### config.mk
export PLATFORM = ihp-sg13g2
export DESIGN_NAME = register_file_32x32_flat
export DESIGN_NICKNAME = d
export VERILOG_FILES = /design/src/rtl/register_file_32x32_pkg.sv /design/src/rtl/register_file_32x32_if.sv /design/src/rtl/register_file_32x32_storage.sv /design/src/rtl/register_file_32x32.sv /design/src/flat_wrapper.sv
export SDC_FILE = /design/constraint.sdc
export NUM_CORES = 2
export LEC_CHECK = 0
export ABC_CLOCK_PERIOD_IN_PS = 29900
export BUFFER_PORTS_ARGS = -buffer_cell sg13g2_buf_2
export CORE_UTILIZATION = 67
export CTS_CLUSTER_DIAMETER = 100
export DETAILED_ROUTE_END_ITERATION = 16
export PLACE_DENSITY = 0.9
export SYNTH_ARGS = -nofsm -noshare
export SYNTH_HDL_FRONTEND = slang
export SYNTH_SLANG_ARGS = --single-unit
### constraint.sdc
create_clock -name clk -period 29.9 [get_ports clk]
set_input_delay 2.99 -clock clk [delete_from_list [all_inputs] [get_ports clk]]
set_output_delay 2.99 -clock clk [all_outputs]
set_load 0.03 [all_outputs]
### src/rtl/register_file_32x32_pkg.sv
// Shared sizing constants and types for the 32x32 register file.
package register_file_32x32_pkg;

  localparam int DATA_WIDTH = 32;
  localparam int ADDR_WIDTH = 5;
  localparam int NUM_REGS   = 32;

  typedef logic [DATA_WIDTH-1:0] word_t;
  typedef logic [ADDR_WIDTH-1:0] addr_t;
  typedef logic [NUM_REGS-1:0]   onehot_t;

  localparam addr_t ZERO_REG = '0;

  function automatic logic is_zero_reg(input addr_t addr);
    return addr == ZERO_REG;
  endfunction

endpackage

### src/rtl/register_file_32x32_if.sv
// Write-back and operand-read bus between the datapath and the register file.
interface register_file_32x32_if;
  import register_file_32x32_pkg::*;

  logic  we;
  addr_t write_addr;
  word_t write_data;
  addr_t read_addr1;
  addr_t read_addr2;
  word_t read_data1;
  word_t read_data2;

  modport master (
    output we, write_addr, write_data, read_addr1, read_addr2,
    input  read_data1, read_data2
  );

  modport slave (
    input  we, write_addr, write_data, read_addr1, read_addr2,
    output read_data1, read_data2
  );

endinterface

### src/rtl/register_file_32x32_storage.sv
// Write-enable decoder and the 32-bit parallel-load register cell used for storage.
module decoder_5to32
  import register_file_32x32_pkg::*;
(
  input  addr_t   addr,
  input  logic    en,
  output onehot_t onehot
);

  always_comb begin
    onehot = '0;
    if (en) onehot[addr] = 1'b1;
    // Register 0 has no storage, so it never gets a write strobe.
    onehot[ZERO_REG] = 1'b0;
  end

endmodule

module reg_cell_32
  import register_file_32x32_pkg::*;
(
  input  logic  clk,
  input  logic  we,
  input  logic  rst,
  input  word_t d,
  output word_t q
);

  always_ff @(posedge clk or posedge rst) begin
    if (rst)     q <= '0;
    else if (we) q <= d;
  end

endmodule

### src/rtl/register_file_32x32.sv
// 32x32 register file: one synchronous write port, two combinational read ports, r0 hardwired to zero.
// Define REGFILE_BYPASS_EN to forward same-cycle write data onto matching read ports.
module register_file_32x32
  import register_file_32x32_pkg::*;
(
  input  logic                  clk,
  input  logic                  rst,
  register_file_32x32_if.slave  bus
);

  onehot_t wr_sel;
  word_t   regs [NUM_REGS];

  decoder_5to32 u_dec (
    .addr   (bus.write_addr),
    .en     (bus.we),
    .onehot (wr_sel)
  );

  assign regs[ZERO_REG] = '0;

  for (genvar i = 1; i < NUM_REGS; i++) begin : g_reg
    reg_cell_32 u_cell (
      .clk (clk),
      .we  (wr_sel[i]),
      .rst (rst),
      .d   (bus.write_data),
      .q   (regs[i])
    );
  end

`ifdef REGFILE_BYPASS_EN
  logic bypass_ok;

  // Stored state is already zero during reset, so gating the bypass is enough.
  assign bypass_ok = !rst && bus.we && !is_zero_reg(bus.write_addr);

  assign bus.read_data1 = (bypass_ok && bus.read_addr1 == bus.write_addr) ?
                          bus.write_data : regs[bus.read_addr1];
  assign bus.read_data2 = (bypass_ok && bus.read_addr2 == bus.write_addr) ?
                          bus.write_data : regs[bus.read_addr2];
`else
  assign bus.read_data1 = regs[bus.read_addr1];
  assign bus.read_data2 = regs[bus.read_addr2];
`endif

endmodule

### src/flat_wrapper.sv
// flat-port wrapper written by rule: the top's interface ports become plain ports
module register_file_32x32_flat import register_file_32x32_pkg::*;
  (clk, rst, bus_we, bus_write_addr, bus_write_data, bus_read_addr1, bus_read_addr2, bus_read_data1, bus_read_data2);
  register_file_32x32_if bus_i ();
  input  logic clk;
  input  logic rst;
  input wire logic [$bits(bus_i.we)-1:0] bus_we;
  input wire logic [$bits(bus_i.write_addr)-1:0] bus_write_addr;
  input wire logic [$bits(bus_i.write_data)-1:0] bus_write_data;
  input wire logic [$bits(bus_i.read_addr1)-1:0] bus_read_addr1;
  input wire logic [$bits(bus_i.read_addr2)-1:0] bus_read_addr2;
  output wire logic [$bits(bus_i.read_data1)-1:0] bus_read_data1;
  output wire logic [$bits(bus_i.read_data2)-1:0] bus_read_data2;
  assign bus_i.we = bus_we;
  assign bus_i.write_addr = bus_write_addr;
  assign bus_i.write_data = bus_write_data;
  assign bus_i.read_addr1 = bus_read_addr1;
  assign bus_i.read_addr2 = bus_read_addr2;
  assign bus_read_data1 = bus_i.read_data1;
  assign bus_read_data2 = bus_i.read_data2;
  register_file_32x32 u_core (.clk(clk), .rst(rst), .bus(bus_i));
endmodule
=== Yosys cells after proc, flatten, opt, wreduce, memory -nomap -nowiden ===
Cells that the tools add are included.

* Output and inout port bits: 64
* Bits in latches: 0
* Memories kept: 0
* Memory bits (read-only): 0
* Bits in writable memories: 0
* Register bits: 992
* Bits of input ports: 50
* Word-level logic and storage cells: 47

* Equality and inequality tests: 0
* Multiply operators: 0
* Divide/modulo/power cells: 0
* Magnitude comparators: 4
* $add $sub $neg: 0
* Shifts and indexed selects: 0
* Bitwise logic cells: 2
* Reductions and logical operators: 1
* Mux-type cells: 9

{| class="wikitable"
|+ Operators with widths
! operator !! number
|-
| $bmux 32 s5 || 2
|-
| $mux 32 || 5
|-
| $ge 6x6->1 const B || 2
|-
| $not 5->6 || 2
|-
| $lt 5x6->1 const B || 1
|-
| $demux 1 s5 || 1
|-
| $ge 5x1->1 const B || 1
|-
| $logic_and 1x1->1 || 1
|-
| $mux 1 || 1
|}

=== Logic depth before layout (Yosys ltp) ===
* Word-level depth: 5
* Depth in mapped cells: 9
* Depth with buffers taken out: 5

=== By module ===
Synthesis repeated with hierarchy kept, for this count alone.

* Cells, all modules: 3467
* Area total of the unflattened synthesis: 101881.7 um2

{| class="wikitable"
|+ By module, submodules not included
! module !! sequential area each (um2) !! times used !! cells an instance !! area each (um2)
|-
| reg_cell_32 || 1567.6 || 31 || 69 || 2338.8
|-
| register_file_32x32 || 0.0 || 1 || 1280 || 28881.1
|-
| decoder_5to32 || 0.0 || 1 || 48 || 499.0
|}

=== Least setup slack after synthesis ===
No wires, ideal clock.

* Kind: input to output
* Start: input port bus_read_addr2[1]
* End: output port bus_read_data2[1]
* Buffers on the path: 2
* Stages: 6
* Setup slack: 23.051 ns
* Required time: 26.910 ns
* Arrival time: 3.859 ns
* Cells stage by stage: buf_8 buf_4 mux4_1 mux2_1 a221oi_1 a21oi_1

* Longest elaborated chain between the ends: 4

{| class="wikitable"
|+ Ends and longest elaborated chain
! what !! RTL line !! RTL
|-
| start, declared || flat_wrapper.sv:11 || <nowiki>input wire logic [$bits(bus_i.read_addr2)-1:0] bus_read_addr2;</nowiki>
|-
| $not 5->6 (implied by the code) || register_file_32x32.sv:44 || <nowiki>assign bus.read_data2 = regs[bus.read_addr2];</nowiki>
|-
| $bmux 32 s5 || register_file_32x32.sv:44 ||
|-
| $mux 32 (implied by the code) (2 in a row) || register_file_32x32.sv:44 ||
|-
| end, declared || flat_wrapper.sv:13 || <nowiki>output wire logic [$bits(bus_i.read_data2)-1:0] bus_read_data2;</nowiki>
|}

No other way between the ends. The select of a mux whose other input is x is not followed.

=== Worst setup path after layout ===
* Start: input port bus_read_addr2[0]
* End: output port bus_read_data2[19]

The elaborated chain is that of the path after synthesis.

==> impl_results.md <==
- Outcome: finished, violations left
- Failing checks: fanout limit
- Worst r2r dst: u_core.g_reg[12].u_cell.q[25]$_DFFE_PP0P_
- Routed via count: about 35000
- Leak pwr: ~3700 nW
- Tcrit/Tclk final: 30.2%
- Worst Path Buf+Inv: 8
- Worst stage delay on the critical path: ~380 ps
- Sink Count: about 1000
- Sequential-to-total area share from yosys stat: about half
- Vias in the first global route: 35700
- DP Wirelength: between 150000 and 200000 um
- Layout Cells excl Fill: 4082
- Final Hold Viols: 0
- Routed WL per cell: 53.9 um
- Syn Area/Cell: approximately 28 um2
- Synth warn: 1
- Cts bufs inserted: 173
- GR Overflow Total: 0
- Synth Net Count: roughly 3600
- Layout Utilization: 71.3%
- Setup WS post-layout: 20880 ps
- # setup viols final: 0
- Pre-antenna DRT Iters: 5
- Die Area: between 150000 and 200000 um2
- Register-to-register setup slack: between 20000 and 30000 ps
- Initial core utilization: 67.5%
- Setup CP Type: in -> out
- CP max-delay cell: buf_1
- N_taps: 0
- Startpoint Class: input port
- Critical R2R Launch: u_core.g_reg[12].u_cell.q[25]$_DFFE_PP0P_
- GRT Overall Usage: between 15 and 20%
- CTS root buffer: buf_16
- Most frequent CP cell: buf_1
- Top reg by flops: u_core.g.u_cell.q
- Finished Cell Area: between 100000 and 150000 um2
- Area growth syn-to-layout: 5.57%
- Hold path start: u_core.g_reg[12].u_cell.q[26]$_DFFE_PP0P_
- RSZ-0062 raised after global routing: false
- Die height: roughly 420 um
- Clk Latency, worst-skew pair: 400 ps
- Worst hold path class: reg -> reg
- Crit-path max FO: 8
- IO buf count: between 100 and 150
- CP endpoint: bus_read_data2[19]
- GPL Wtd Cong: between 0.5 and 0.6
- TritonCTS clock tree: built
- Largest net degree at the start of global routing: 17
- Std cell rows: between 100 and 150
- CORE AREA: approximately 150000 um2
- Inserted Diodes: 0
- Required @ worst endpoint: between 20000 and 30000 ps
- Setup bufs post-CTS: 0
- Max reg flops: around 990
- NumNets Final: between 4000 and 5000
- Count of pins over their slew limit: 0
- Initial antenna violation count: 3
- IO Pins: about 110
- Reg2Reg Depth: 1
- Worst-margin pin slew: 914 ps
- Fill cells: 5282
- Max_slew headroom: 63.5%
- Maximum VDD drop: 0.414 mV
- Die W: ~420 um
- FF+latch count, synth: ~1000
- Number of vias per cell: approximately 8.7
- Max_cap viols: 0
- H-tree Lvls: 5
- CTS clk-pin slew, worst paths: 20 ps
- Crit end category: output port
- Fmax: around 110 MHz
- Placed Cells: 3905
- CP Cell Sequence: buf_2 > buf_1 > buf_1 > buf_1 > buf_1 > buf_1 > buf_1 > mux4_1 > mux4_1 > nand2_1 > nand2_1 > buf_2
- Dpl ws: around 21000 ps
- Top delay family on crit path: buffers and inverters
- Post-CTS sizing: 0
- Largest regs: u_core.g.u_cell.q: 992 flops
- Worst setup path startpoint: bus_read_addr2[0]
- Levels on crit path: 12
- Unique cell type count in the Yosys netlist: 30
- Post-Syn Area: 101000 um2
- Dpl cell area: between 90000 and 100000 um2
- Setup Skew: 0 ps
- Period minus WS final: about 9000 ps
- Hold_buf cts: 0
- Arr. time, crit path: 6030 ps
- Bufs on Longest Clock Path: 4
- Synthesized instance count: approximately 3600
- Max-fanout violation count: 1
- Share of layout cells above drive strength 1: under 10%
- First-pass GRT wire length: roughly 320000 um
- Iter 0 DRT Violations: about 2900
- Routed Antenna Nets: 0
- Residual DRC: 0
- Sum of negative setup slack: 0 ps
- PwrDens: 38.4 nW/um2
- Overall routed net length: 220000 um
==> cell families (layout without fill, tap and decap cells) <==
family	after synthesis	after routing	share of synthesized area, %
flops	992	992	48.1
buf+inv	473	980	8.34
mux	1634	1634	38.9
compound gates	249	249	2.63
simple gates	227	227	1.98
==> metal layers <==
| metal | share of wire (%) | wire [um] | GRT usage (%) |
|---|---|---|---|
| Metal2 | 48 | 105000 | 36.7 |
| Metal3 | 46 | 102000 | 25.7 |
| Metal5 | 0.24 | 537 | 0.0286 |
| Metal4 | 6.0 | 13200 | 0.803 |
==> per-stage QoR <==
stage	hold WS (ps)	total power, mW
5_1_grt	335	4.18
4_1_cts	328	4.07
3_3_place_gp	318	2.77
6_report	327	4.10
2_1_floorplan	306	2.78
3_5_place_dp	321	2.80
==> where the power goes <==
group | switching [mW] | total (mW) | internal (mW)
Sequential | 0.143 | 2.28 | 2.13
Clock | 0.421 | 1.29 | 0.861
Combinational | 0.215 | 0.534 | 0.318
==> Yosys cell counts, drive strengths merged <==
library cell / instances / area [um2]
nor4: 2 / 43.5
a22oi: 124 / 1350
a21oi: 34 / 308
mux2: 1150 / 20900
and2: 18 / 163
nand2b: 33 / 316
nor2b: 16 / 171
nor3: 4 / 36.3
a221oi: 32 / 464
mux4: 484 / 18400
or2: 3 / 27.2
nand3b: 2 / 25.4
buf: 458 / 8330
dfrbpq: 992 / 48600
inv: 15 / 88.9
or4: 1 / 14.5
nor2: 38 / 377
nand3: 5 / 45.4
nand2: 105 / 777
o21ai: 59 / 535
==> how the worst min path moves through the flow <==
stage	cells after the start	end	slack (ps)
2_1_floorplan	1	u_core.g_reg[5].u_cell.q[1]$_DFFE_PP0P_	310
3_3_place_gp	1	u_core.g_reg[1].u_cell.q[10]$_DFFE_PP0P_	320
3_5_place_dp	1	u_core.g_reg[4].u_cell.q[27]$_DFFE_PP0P_	320
4_1_cts	1	u_core.g_reg[17].u_cell.q[26]$_DFFE_PP0P_	330
5_1_grt	1	u_core.g_reg[17].u_cell.q[26]$_DFFE_PP0P_	340
6_report	1	u_core.g_reg[12].u_cell.q[26]$_DFFE_PP0P_	330
==> layout make-up <==
type	instances	area, um2	share of cell area [%]
flip-flops and latches	992	48600	45.6
inverters	15	88.9	0.0834
multi-input cells	2110	44000	41.2
repair buffers	788	5920	5.56
clock buffers	177	8030	7.53
==> cell usage in the layout (no fill, tap or decap), types with 5 or more instances in the layout <==
cell	netlist	layout
a21oi_1	34	34
a221oi_1	32	32
nand2b_1	30	30
nor2_2	28	28
nor2b_1	9	9
nand2_1	101	101
mux2_1	1150	1150
a22oi_1	124	124
buf_16	40	177
nand3_1	5	5
buf_1	135	675
o21ai_1	59	59
buf_2	32	113
mux4_1	484	484
dfrbpq_1	992	992
and2_1	18	18
nor2b_2	7	7
inv_1	13	13
nor2_1	10	10
Power figures use the tool's default switching activity.
